--- src/rtl/seq_bin_divider.sv ---
// Restoring shift-subtract divider, 2W/W -> W quotient + W remainder; 2+2W cycles (2 on early exit/error).
// Accepts start only while rdy=1; inputs are ignored while busy and results hold until the next accept.
module seq_bin_divider #(
  parameter int DP_WIDTH = 5,
  parameter int BC_SIZE  = 3
) (
  input  logic                    clk,
  input  logic                    rst_b,
  input  logic                    start,
  input  logic [2*DP_WIDTH-1:0]   dividend,
  input  logic [DP_WIDTH-1:0]     divisor,
  output logic [DP_WIDTH-1:0]     quotient,
  output logic [DP_WIDTH-1:0]     remainder,
  output logic                    rdy,
  output logic                    div_by_zero,
  output logic                    overflow
);

  localparam logic [1:0] S_IDLE  = 2'd0;
  localparam logic [1:0] S_CHECK = 2'd1;
  localparam logic [1:0] S_SHIFT = 2'd2;
  localparam logic [1:0] S_SUB   = 2'd3;

  localparam logic [BC_SIZE-1:0] P_INIT = BC_SIZE'(DP_WIDTH);

  logic [1:0]          state, next_state;
  logic [DP_WIDTH-1:0] a, q, b;
  logic                c;
  logic [BC_SIZE-1:0]  p;

  logic load_regs, clr_regs, set_dbz, set_ovf, shift_regs, decr_p, sub_regs;

  always_comb begin
    next_state = state;
    load_regs  = 1'b0;
    clr_regs   = 1'b0;
    set_dbz    = 1'b0;
    set_ovf    = 1'b0;
    shift_regs = 1'b0;
    decr_p     = 1'b0;
    sub_regs   = 1'b0;
    case (state)
      S_IDLE: begin
        if (start) begin
          load_regs  = 1'b1;
          next_state = S_CHECK;
        end
      end
      S_CHECK: begin
        if (b == '0) begin
          set_dbz    = 1'b1;
          clr_regs   = 1'b1;
          next_state = S_IDLE;
        end else if (a >= b) begin
          // Upper half >= divisor means the quotient needs more than W bits.
          set_ovf    = 1'b1;
          clr_regs   = 1'b1;
          next_state = S_IDLE;
        end else if ({a, q} == '0) begin
          next_state = S_IDLE;
        end else begin
          next_state = S_SHIFT;
        end
      end
      S_SHIFT: begin
        shift_regs = 1'b1;
        decr_p     = 1'b1;
        next_state = S_SUB;
      end
      default: begin
        sub_regs   = 1'b1;
        next_state = (p == '0) ? S_IDLE : S_SHIFT;
      end
    endcase
  end

  always_ff @(posedge clk or negedge rst_b) begin
    if (!rst_b) begin
      state <= S_IDLE;
    end else begin
      state <= next_state;
    end
  end

  always_ff @(posedge clk or negedge rst_b) begin
    if (!rst_b) begin
      a           <= '0;
      q           <= '0;
      b           <= '0;
      c           <= 1'b0;
      p           <= '0;
      div_by_zero <= 1'b0;
      overflow    <= 1'b0;
    end else begin
      if (load_regs) begin
        a           <= dividend[2*DP_WIDTH-1:DP_WIDTH];
        q           <= dividend[DP_WIDTH-1:0];
        b           <= divisor;
        p           <= P_INIT;
        c           <= 1'b0;
        div_by_zero <= 1'b0;
        overflow    <= 1'b0;
      end
      if (clr_regs) begin
        a <= '0;
        q <= '0;
      end
      if (set_dbz) div_by_zero <= 1'b1;
      if (set_ovf) overflow    <= 1'b1;
      if (shift_regs) begin
        {c, a, q} <= {a, q, 1'b0};
      end
      if (decr_p) p <= p - BC_SIZE'(1);
      if (sub_regs) begin
        // C holds the bit shifted out of A, so A-B wraps to the true partial remainder.
        if (c || (a >= b)) begin
          a    <= a - b;
          q[0] <= 1'b1;
        end
        c <= 1'b0;
      end
    end
  end

  assign rdy       = (state == S_IDLE);
  assign quotient  = q;
  assign remainder = a;

endmodule
--- config.mk ---
export PLATFORM = ihp-sg13g2
export DESIGN_NAME = seq_bin_divider
export DESIGN_NICKNAME = d
export VERILOG_FILES = /design/src/rtl/seq_bin_divider.sv
export SDC_FILE = /design/constraint.sdc
export NUM_CORES = 1
export LEC_CHECK = 0
export BUFFER_PORTS_ARGS = -buffer_cell sg13g2_buf_1
export CORE_MARGIN = 20
export CORE_UTILIZATION = 50
export CTS_BUF_LIST = sg13g2_buf_2
export CTS_CLUSTER_SIZE = 8
export DETAILED_ROUTE_END_ITERATION = 10
export PLACE_DENSITY = 0.8
export REMOVE_ABC_BUFFERS = 1
export SLEW_MARGIN = 20
export SYNTH_ARGS = -nofsm -noshare
export SYNTH_HDL_FRONTEND = slang
export SYNTH_SLANG_ARGS = --single-unit
--- constraint.sdc ---
create_clock -name clk -period 1.3 [get_ports clk]
set_clock_uncertainty 0.15 [all_clocks]
set_input_delay 0.195 -clock clk [delete_from_list [all_inputs] [get_ports clk]]
set_output_delay 0.195 -clock clk [all_outputs]
set_load 0.02 [all_outputs]
======== Yosys cells after proc, flatten, opt, wreduce, memory -nomap -nowiden ========
Cells that the tools add are included.
cells by class
  add/sub/neg operators ................... 2
  order comparisons ....................... 1
  eq/ne operators ......................... 4
  muxes and demuxes ....................... 33
  reductions and logical operators ........ 10
operators with widths
  cell                                               count
  two-way mux 5 bit                                  8
  two-way mux 1 bit                                  17
  zero test 10 bit                                   1
  two-way mux 2 bit                                  5
  two-way mux 3 bit                                  2
  one-hot mux 2 bit (3 select lines)                 1
  nonzero test 2 bit                                 3
  greater-or-equal comparator 5 bit                  1
  zero test 5 bit                                    1
  subtractor 5 bit                                   1
  zero test 3 bit                                    1
  != test 3 x 1 -> 1 bit (second input constant)     1
  nonzero test 3 bit                                 1
  OR reduction 3 bit                                 1
  subtractor 3 x 1 -> 3 bit (second input constant)  1
  == test 2 x 1 -> 1 bit (second input constant)     1
  == test 2 bit (second input constant)              1
  zero test 2 bit                                    1
  != test 2 bit (second input constant)              1
  logical OR 1 bit                                   1
storage, ports and cells
  register bits ........................... 23
  input port bits ......................... 18

======== Logic depth before layout (Yosys ltp) ========
Gate-level depths: netlist of the first run.
  depth after elaboration ................. 8
  depth in mapped cells ................... 7
  depth with buffers taken out ............ 6

======== Worst setup path before layout of the first run ========
OpenSTA, ideal clock, no wires.
  path type ............................... register to register
  from .................................... reg a[3], in the netlist remainder[3]
  to ...................................... reg a[1], in the netlist remainder[1]
  arrival time ............................ 1013 ps
  data required time ...................... 1024 ps
  path slack .............................. 11 ps
  cell stages (with the launch flop) ...... 8
  path buffers ............................ 1
  clock period less this slack ............ 1289 ps
  cell sequence ........................... dfrbpq_1 inv_1 a221oi_1 a221oi_1 a21oi_1 buf_4 a221oi_1 a21oi_1
on the way
  word-level cells in the longest chain between the ends .. 8
  elaborated cells on any way between the ends .. 9
ends and longest elaborated chain
  what                                   RTL line  source
  start: declaration                     27        logic [DP_WIDTH-1:0] a, q, b;
  start signal: assignment               96        a <= dividend[2*DP_WIDTH-1:DP_WIDTH];
  start signal: assignment               111       {c, a, q} <= {a, q, 1'b0};
  start signal: assignment               117       a <= a - b;
  greater-or-equal comparator 5 bit (*)  54, 116
  two-way mux 1 bit                      54        end else if (a >= b) begin
  two-way mux 1 bit                      50        if (b == '0) begin
  two-way mux 1 bit                      42        case (state)
  two-way mux 5 bit                      104       if (clr_regs) begin
  two-way mux 5 bit                      110       if (shift_regs) begin
  two-way mux 5 bit                      116       if (c || (a >= b)) begin
  two-way mux 5 bit (*)                  114       if (sub_regs) begin
Mark *: on every way between the ends. The rest lies on a longest branch, timed or not.
A chain may end at the register's enable or synchronous reset.

======== Worst setup path after layout of the first run ========
  from .................................... reg b[0]
  to ...................................... reg state[1]
on the way
  word-level cells in the longest chain between the ends .. 4
  elaborated cells on any way between the ends .. 5
ends and longest elaborated chain
  what                                    RTL line  source
  start: declaration                      27
  start signal: assignment                98        b <= divisor;
  greater-or-equal comparator 5 bit       54
  two-way mux 2 bit                       54
  two-way mux 2 bit (*)                   50
  one-hot mux 2 bit (3 select lines) (*)  42
  end signal: assignment                  81        state <= next_state;
  end: declaration                        26        logic [1:0] state, next_state;
Marked as above.

==> impl_results.md, run 1 <==
- RSZ-0062 raised after global routing: yes
- Bufs on Longest Clock Path: 2
- Rows: 17
- Area of the mapped netlist: 0.002313 mm^2
- Metal2 WL: 2827 um
- Switch Pwr: 1309 uW
- Final min period: 1316 ps
- Ports: 31
- Root buffer cell: buf_2
- Final net count: 228
- Critical path arrival: 1250 ps
- Grt ovf: 0
- Final core occ: 0.6675
- Routed wire length per instance: 25.01 um
- GRT Total Usage: 0.06279
- Antenna-violating nets left: 0
- Worst-path cell chain: nor2b_2 -> a221oi_1 -> a221oi_1 -> buf_2 -> nor2b_2 -> o21ai_1 -> a22oi_1
- Syn_area_per_cell: 17.01 um^2
- Worst skew pair latency: 210 ps
- Most area-hungry cell type in the Yosys netlist: dfrbpq_1
- Worst Tran Pin Value: 236.1 ps
- Crit end category: register
- H-tree levels: 2
- FF/Latch Area: 0.001138 mm^2
- Remaining DRCs: 0
- Drt first pass iters: 4
- Crit-path max FO: 3
- Fmax: 760.1 MHz
- DR iter-0 viols: 97
- Final Hold Violating Endpoints: 0
- Worst flop-to-flop path endpoint: state[1]
- Slowest cell delay on critical path: 220 ps
- Sw Share: 0.3532
- CP Data Required Time: 1230 ps
- Vias per inst: 6.220
- Core area: 0.004349 mm^2
- Status: finished with violations
- Clock share of power: 0.063
- R2R Path Start: b[0]
- Comb power frac: 0.489
- Slowest cell on crit path: a221oi_1
- GPL Wtd Cong: 0.5549
- Slew HR: 0.9059
- Antenna violations before repair: 0
- Cts bufs inserted: 5
- Max cap viols: 0
- Post-DP HPWL: 3963 um
- First-pass GRT wire length: 8287 um
- Worst-path clk slew: 70 ps
- Worst Setup SP: b[0]
- VDD IR max: 9.762 mV
- Starting Density: 0.5319
- R2r worst-path depth: 7
- Area grow syn2layout: 25.49%
- Failing checks: negative setup slack
- Fin. max-slew vios: 0
- Vias in the first global route: 1267
- Area of the multi-input gates: 0.001129 mm^2
- Leak: 0.1103 uW
- CTS tree: built
- Main flop type after synthesis: dfrbpq_1
- Area contributors post-synth: dfrbpq_1, mux2_1, a221oi_1
- Final setup margin: -15.65 ps
- Clock sink count: 23
- Port bufs: 30
- Post-Syn Instances: 136
- CP Launch Type: register
- Synth warn: 1
- DR WL Metal3: 2182 um
- Die H: 108.0 um
- Sequential share of power: 0.448
- Final Power: 3705 uW
- N_taps: 0
- Die ar.: 0.01167 mm^2
- Largest net degree at the start of global routing: 9
- N_diodes: 0
- R2R setup slack: -20 ps
- Class of the worst hold path: input port to register
- Seq/Total Area, Yosys: 0.4871
- Kind of critical path: register to register
- Setup violators final: 2
- DR vias: 1300
- Synth top area share: 0.4871
- DR WL Metal4: 218 um
- Share of cells above drive strength 1: 0.1244
- Cell area power density: 1276 mW/mm^2
- Final period utilization: 1.012
- Worst setup endpoint: state[1]
- DRT Wirelength: 5228 um
- Internal: 2396 uW
- Max-fanout violation count: 0
- Fill cell count: 201
- Die width: 108.0 um
- Netlist cell types: 24
- Register bit count reported by yosys: 23
kinds of logic after synthesis:
group / count (synthesis) / share of synthesized area
buffers and inverters: 10 / 0.03608
AND/OR/NAND/NOR: 49 / 0.1835
flip-flops: 23 / 0.4871
XOR/XNOR: 8 / 0.05020
multiplexers: 9 / 0.07138
AO/OA/AOI/OAI: 37 / 0.1717
worst max-delay path, delay by kind of cell, from the launching register on:
| kind | cells | cell delay, ps |
|---|---|---|
| buffers and inverters | 1 | 130 |
| AND/OR/NAND/NOR | 2 | 230 |
| AO/OA/AOI/OAI | 4 | 480 |
| flip-flops | 1 | 210 |
cell usage after synthesis, drive strengths merged, types with 6 or more instances:
| cell type | number |
|---|---|
| dfrbpq | 23 |
| nand2 | 14 |
| a21oi | 12 |
| nor2b | 11 |
| o21ai | 10 |
| mux2 | 9 |
| a221oi | 7 |
| a22oi | 6 |
| inv | 6 |
| nand2b | 6 |
| nor2 | 6 |
| xnor2 | 6 |
stage by stage:
stage | setup WS, ps | hold WS, ps | instance area, um^2 | setup TNS [ps] | cells
after floorplan | -66.75 | 140.4 | 2263 | -359.3 | 132
after global placement | 30.51 | 120.0 | 2709 | 0 | 190
after detailed placement | -25.16 | 129.0 | 2709 | -89.08 | 190
after CTS | -3.693 | 12.34 | 2796 | -5.608 | 199
after global routing | -69.26 | 9.993 | 2903 | -509.9 | 209
final | -15.65 | 19.25 | 2903 | -17.29 | 209
how the worst min path moves through the flow:
stage	from	endpoint	slack (ps)	cells after the start
final	divisor[2]	b[2]	20	2
after global routing	divisor[1]	b[1]	10	2
after CTS	divisor[3]	b[3]	10	2
after detailed placement	overflow	overflow	130	2
after global placement	overflow	overflow	120	2
after floorplan	rst_b	b[0]	140	0
power groups by stage:
| stage | sequential, uW | clock [uW] | combinational (uW) |
|---|---|---|---|
| after global routing | 1690 | 260 | 1970 |
| final | 1660 | 232 | 1810 |
| after floorplan | 1740 | 0 | 922 |
| after global placement | 1630 | 0 | 1550 |
| after detailed placement | 1660 | 0 | 1610 |
| after CTS | 1640 | 236 | 1680 |
what timing repair did:
| item | 4_1_cts | 5_1_grt |
|---|---|---|
| hold endpoints to repair | 0 | 1 |
| resized for setup | 5 | 9 |
| cloned | 0 | 0 |
| pin swaps | 3 | 6 |
| setup buffers | 3 | 9 |
| setup endpoints to repair | 7 | 9 |
| hold buffers | 0 | 1 |
layer usage:
| metal | vias to the layer above | GRT usage | part of all wire |
|---|---|---|---|
| Metal5 | - | 0 | 0 |
| Metal4 | 0 | 0 | 0.042 |
| Metal3 | 45 | 0.08765 | 0.42 |
| Metal2 | 606 | 0.1753 | 0.54 |
| Metal1 | 649 | - | - |
final cells by class:
class	instances	area share
Clock inverter	1	0.001875
Clock buffer	5	0.01563
Inverter	6	0.01125
Sequential cell	23	0.3919
Multi-Input combinational cell	103	0.3888
Timing Repair Buffer	71	0.1906
placed cells by master, fill, tap and decap left out, types with 3 or more instances in the layout:
cell       n
nand2b_1   6
inv_1      7
a22oi_1    6
nor2b_1    5
o21ai_1   10
a21oi_2    3
nand2_1   14
a21oi_1    9
xnor2_1    6
nor2_1     6
buf_2      8
buf_1     65
a221oi_1   7
nor3_1     4
dfrbpq_1  17
mux2_1     8
dfrbpq_2   6
nor2b_2    6
nand3_1    4
flip-flops by register name, summed over array words and instances, names as in the netlist:
signal	count
quotient	5
state	2
p	3
c	1
overflow	1
div_by_zero	1
remainder	5
b	5
(Power assumes the default switching activity.)
==> inputs of run 2 (changes only) <==
- CORE_MARGIN: 20 -> 25
- RECOVER_POWER: default -> 100
==> run 2 against run 1 <==
Compared with the run above:
- the run still ends with negative setup slack unresolved
- routed wire length increased by 0.90%
- clock-buffer cell count did not move
- worst hold slack better by 10 ps
- global-route usage fell by 0.82 points
- fmax decreased by 1.4%
- highest routed layer unchanged
==> impl_results.md, run 2 (same netlist as run 1, synthesis figures left out) <==
- Status: finished with violations
- Failing checks: negative setup slack
- Fin. max-slew vios: 0
- Worst Tran Pin Value: 228.1 ps
- Worst-path cell chain: nor2b_2 -> a221oi_1 -> a221oi_1 -> a21oi_1 -> buf_2 -> a221oi_1 -> a21oi_1
- GPL Wtd Cong: 0.5087
- Kind of critical path: register to register
- DRT Wirelength: 5275 um
- CTS tree: built
- Post-DP HPWL: 4130 um
- Setup violators final: 4
- Die ar.: 0.01393 mm^2
- Antenna-violating nets left: 0
- Final net count: 223
- Max cap viols: 0
- Slowest cell on crit path: a221oi_1
- H-tree levels: 2
- N_taps: 0
- Fmax: 749.8 MHz
- Metal4 GRT Util: 0.001343
- Antenna violations before repair: 0
- Crit-path max FO: 8
- CP Data Required Time: 1250 ps
- Class of the worst hold path: input port to register
- Share of cells above drive strength 1: 0.08824
- Die width: 118.0 um
- Starting Density: 0.5357
- Routed wire length per instance: 25.86 um
- Root buffer cell: buf_2
- Final setup margin: -33.75 ps
- Final Power: 3600 uW
- Slew HR: 0.9090
- Port bufs: 30
- Critical path arrival: 1280 ps
- Worst-path clk slew: 70 ps
- Cell area power density: 1271 mW/mm^2
- Most Frequent Cell on Critical Path: a221oi_1
- Vias in the first global route: 1275
- N_diodes: 0
- Final period utilization: 1.026
- Slowest cell delay on critical path: 220 ps
- Ports: 31
- RSZ-0062 raised after global routing: yes
- Clock sink count: 23
- Most frequent cells in the layout: buf_1, dfrbpq_1, nand2_1, a21oi_1
- Max-fanout violation count: 0
- Routing usage on Metal3: 0.07916
- VDD IR max: 14.47 mV
- Area grow syn2layout: 22.43%
- Bufs on Longest Clock Path: 2
- GRT Total Usage: 0.05459
- Crit end category: register
- First-pass GRT wire length: 8380 um
- Setup slack at placement: -19.97 ps
- Worst skew pair latency: 210 ps
- DR iter-0 viols: 90
- Final Hold Violating Endpoints: 0
- Vias per inst: 6.088
- Die H: 118.0 um
- Cts bufs inserted: 5
- CP Launch Type: register
- Rows: 17
- Placed Cells: 189
- Final min period: 1334 ps
- Largest net degree at the start of global routing: 9
- Drt first pass iters: 4
- Leak: 0.1057 uW
- Core area: 0.004318 mm^2
- DR vias: 1242
- Remaining DRCs: 0
- Grt ovf: 0
- Final Instance Count excl. Fillers: 204
- Setup TNS: -88.75 ps
- Busiest grt layer: Metal2
- GR Layer Usage Metal2: 0.1460
- Most common cell after layout, fill and taps aside: buf_1
run 2: changes by cell type in the layout (fill, tap and decap cells not counted), sizes merged:
cell  change
buf       -5
run 2: repair_timing:
action / 4_1_cts / 5_1_grt
endpoints found under the setup margin: 5 / 12
endpoints found under the hold margin: 0 / 1
pin swaps: 3 / 6
hold buffers: 0 / 1
resized for setup: 2 / 4
setup buffers: 6 / 3
run 2: power by group:
group | switching, uW | internal, uW | total, uW
logic | 921 | 797 | 1720
registers | 198 | 1450 | 1650
clock network | 152 | 79.5 | 232
run 2: final cells by class:
type | count | area [um^2]
Fill cell | 226 | 1486
Timing Repair Buffer | 66 | 513.5
Multi-Input combinational cell | 103 | 1103
Clock buffer | 5 | 45.36
Clock inverter | 1 | 5.443
Sequential cell | 23 | 1132
Inverter | 6 | 32.66
run 2: worst max-delay path, delay by kind of cell (launching register included):
family | cells | cell delay [ps]
AO/OA/AOI/OAI | 5 | 620
buffers and inverters | 1 | 140
flip-flops | 1 | 200
AND/OR/NAND/NOR | 1 | 130
run 2: path summary, 6_finish.rpt:
check                                start            to  slack, ps  cells past startpoint
worst min-delay path            divisor[3]          b[3]         30                      2
worst min register to register    overflow      overflow        170                      2
worst max register to register        b[0]  remainder[3]        -30                      7
min in group asynchronous            rst_b   quotient[4]        100                      1
max in group asynchronous            rst_b             c        600                      2
worst max-delay path                  b[0]  remainder[3]        -30                      7
run 2: per-stage QoR:
stage          hold slack [ps]  utilization  cell area, um^2
2_1_floorplan            140.4            -             2263
3_3_place_gp             120.1       0.6252             2700
3_5_place_dp             144.7       0.6252             2700
4_1_cts                  17.68       0.6479             2798
5_1_grt                  12.23       0.6559             2832
6_report                 29.50       0.6559             2832
run 2: per-layer routing:
metal / routed length [um] / vias to the layer above
Metal1: - / 638
Metal2: 2971 / 583
Metal3: 2154 / 21
Metal4: 150 / 0
Metal5: 0 / -
==> inputs of run 3 (changes only) <==
- TNS_END_PERCENT: default -> 1
==> run 3 against run 2 <==
Compared with the run above:
- the flow still finishes with violations (negative setup slack)
- worst hold slack worse by 1.7 ps
- sequential share of layout area stayed put
- via count is 0.72% lower
- cell count stayed put
- global-route usage stayed put
- combinational power hardly changed
- clock power hardly changed
- non-clock buffer count stayed put
- design area stayed put
- fmax hardly changed
==> impl_results.md, run 3 (same netlist as run 1, synthesis figures left out) <==
- Status: finished with violations
- Failing checks: negative setup slack
- Worst Tran Pin Value: 225.0 ps
- Slew HR: 0.9102
- WP depth: 9
- Final instance area: 0.002832 mm^2
- Vias per inst: 6.044
- VDD IR max: 14.51 mV
- Max-fanout violation count: 0
- Critical path arrival: 1280 ps
- Worst path bufs/invs: 3
- Antenna-violating nets left: 0
- N_taps: 0
- H-tree levels: 2
- DR vias: 1233
- Fin. max-slew vios: 0
- Port bufs: 30
- CTS tree: built
- Final setup margin: -33.89 ps
- Share of cells above drive strength 1: 0.08824
- Max cap viols: 0
- Worst-path cell chain: buf_1 -> buf_1 -> nand2b_1 -> a21oi_1 -> o21ai_1 -> a21oi_2 -> buf_2 -> a221oi_1 -> a21oi_1
- Slowest cell delay on critical path: 200 ps
- Crit end category: register
- Worst-path clk slew: 80 ps
- Post-DP HPWL: 4130 um
- Cell area power density: 1266 mW/mm^2
- Rows: 17
- Die width: 118.0 um
- Leak: 0.1061 uW
- Kind of critical path: register to register
- CP Launch Type: register
- Setup TNS: -86.81 ps
- Root buffer cell: buf_2
- Starting Density: 0.5357
- Slowest cell on crit path: dfrbpq_2
- Grt ovf: 0
- Die H: 118.0 um
- RSZ-0062 raised after global routing: yes
- Largest net degree at the start of global routing: 9
- Cts bufs inserted: 5
- First-pass GRT wire length: 8380 um
- Routed wire length per instance: 25.32 um
- Final core occ: 0.6559
- Area grow syn2layout: 22.43%
- Class of the worst hold path: input port to register
- Final Power: 3585 uW
- Vias in the first global route: 1275
- DRT Wirelength: 5165 um
- Setup violators final: 5
- CP delay by family, top: compound AO/OA/AOI/OAI gates
- CP Data Required Time: 1240 ps
- Fmax: 749.7 MHz
- N_diodes: 0
- Core area: 0.004318 mm^2
- Antenna violations before repair: 0
- Crit-path max FO: 4
- Clock sink count: 23
- Drt first pass iters: 4
- GRT Total Usage: 0.05459
- Die ar.: 0.01393 mm^2
- Final min period: 1334 ps
- Remaining DRCs: 0
- DR iter-0 viols: 99
- Ports: 31
- Hold Path Depth: 2
- Worst skew pair latency: 210 ps
- Final period utilization: 1.026
- Final net count: 223
- Area after DPL: 0.002700 mm^2
- Final Hold Violating Endpoints: 0
- Fill cell count: 223
- Bufs on Longest Clock Path: 2
- Most frequent cells in the layout: buf_1, dfrbpq_1, nand2_1, a21oi_1
- R2R setup slack: -30 ps
- Most common cell after layout, fill and taps aside: buf_1
- R2r worst-path depth: 9
- GPL Wtd Cong: 0.5087
[run 3: final cells by class]
cell class	instances	area, um^2	share of cell area
flip-flops and latches	23	1132	0.3997
clock inverters	1	5.443	0.001922
multi-input cells	103	1103	0.3895
inverters	6	32.66	0.01153
repair buffers	66	513.5	0.1813
clock buffers	5	45.36	0.01602
[run 3: per-stage QoR]
step | instances | hold WS [ps] | setup slack (ps)
detailed placement | 189 | 144.7 | -19.97
CTS | 201 | 17.68 | -8.149
global route | 204 | 12.23 | -120.0
floorplan | 132 | 140.4 | -66.75
finish | 204 | 27.85 | -33.89
global placement | 189 | 120.1 | 36.07
[run 3: report_power, final]
group          total [uW]  internal, uW  switching, uW
sequential           1650          1450            196
combinational        1710           795            911
clock                 233          79.5            153
[run 3: routing by layer]
layer | wire [um] | GRT usage
Metal2 | 2884 | 0.1460
Metal3 | 2120 | 0.07916
Metal4 | 160 | 0.001343
Metal5 | 0 | 0
[run 3: timing repair]
| action | in CTS | in global routing |
|---|---|---|
| setup buffers | 6 | 2 |
| hold buffers | 0 | 1 |
| resized for setup | 2 | 4 |
| endpoints found under the hold margin | 0 | 1 |
| endpoints found under the setup margin | 5 | 12 |
| pin swaps | 3 | 4 |
[run 3: worst register-to-register path, stage delays in order, from the launching register on]
cell      delay (ps)
dfrbpq_2         200
buf_1             70
buf_1             80
nand2b_1          40
a21oi_1           90
o21ai_1          160
a21oi_2          120
buf_2            110
a221oi_1         140
a21oi_1           60
[run 3: path summary, 6_finish.rpt]
kind / start / end
max: b[0] / remainder[1]
min: divisor[2] / b[2]
max reg2reg: b[0] / remainder[1]
min reg2reg: overflow / overflow
max in group asynchronous: rst_b / c
min in group asynchronous: rst_b / quotient[4]
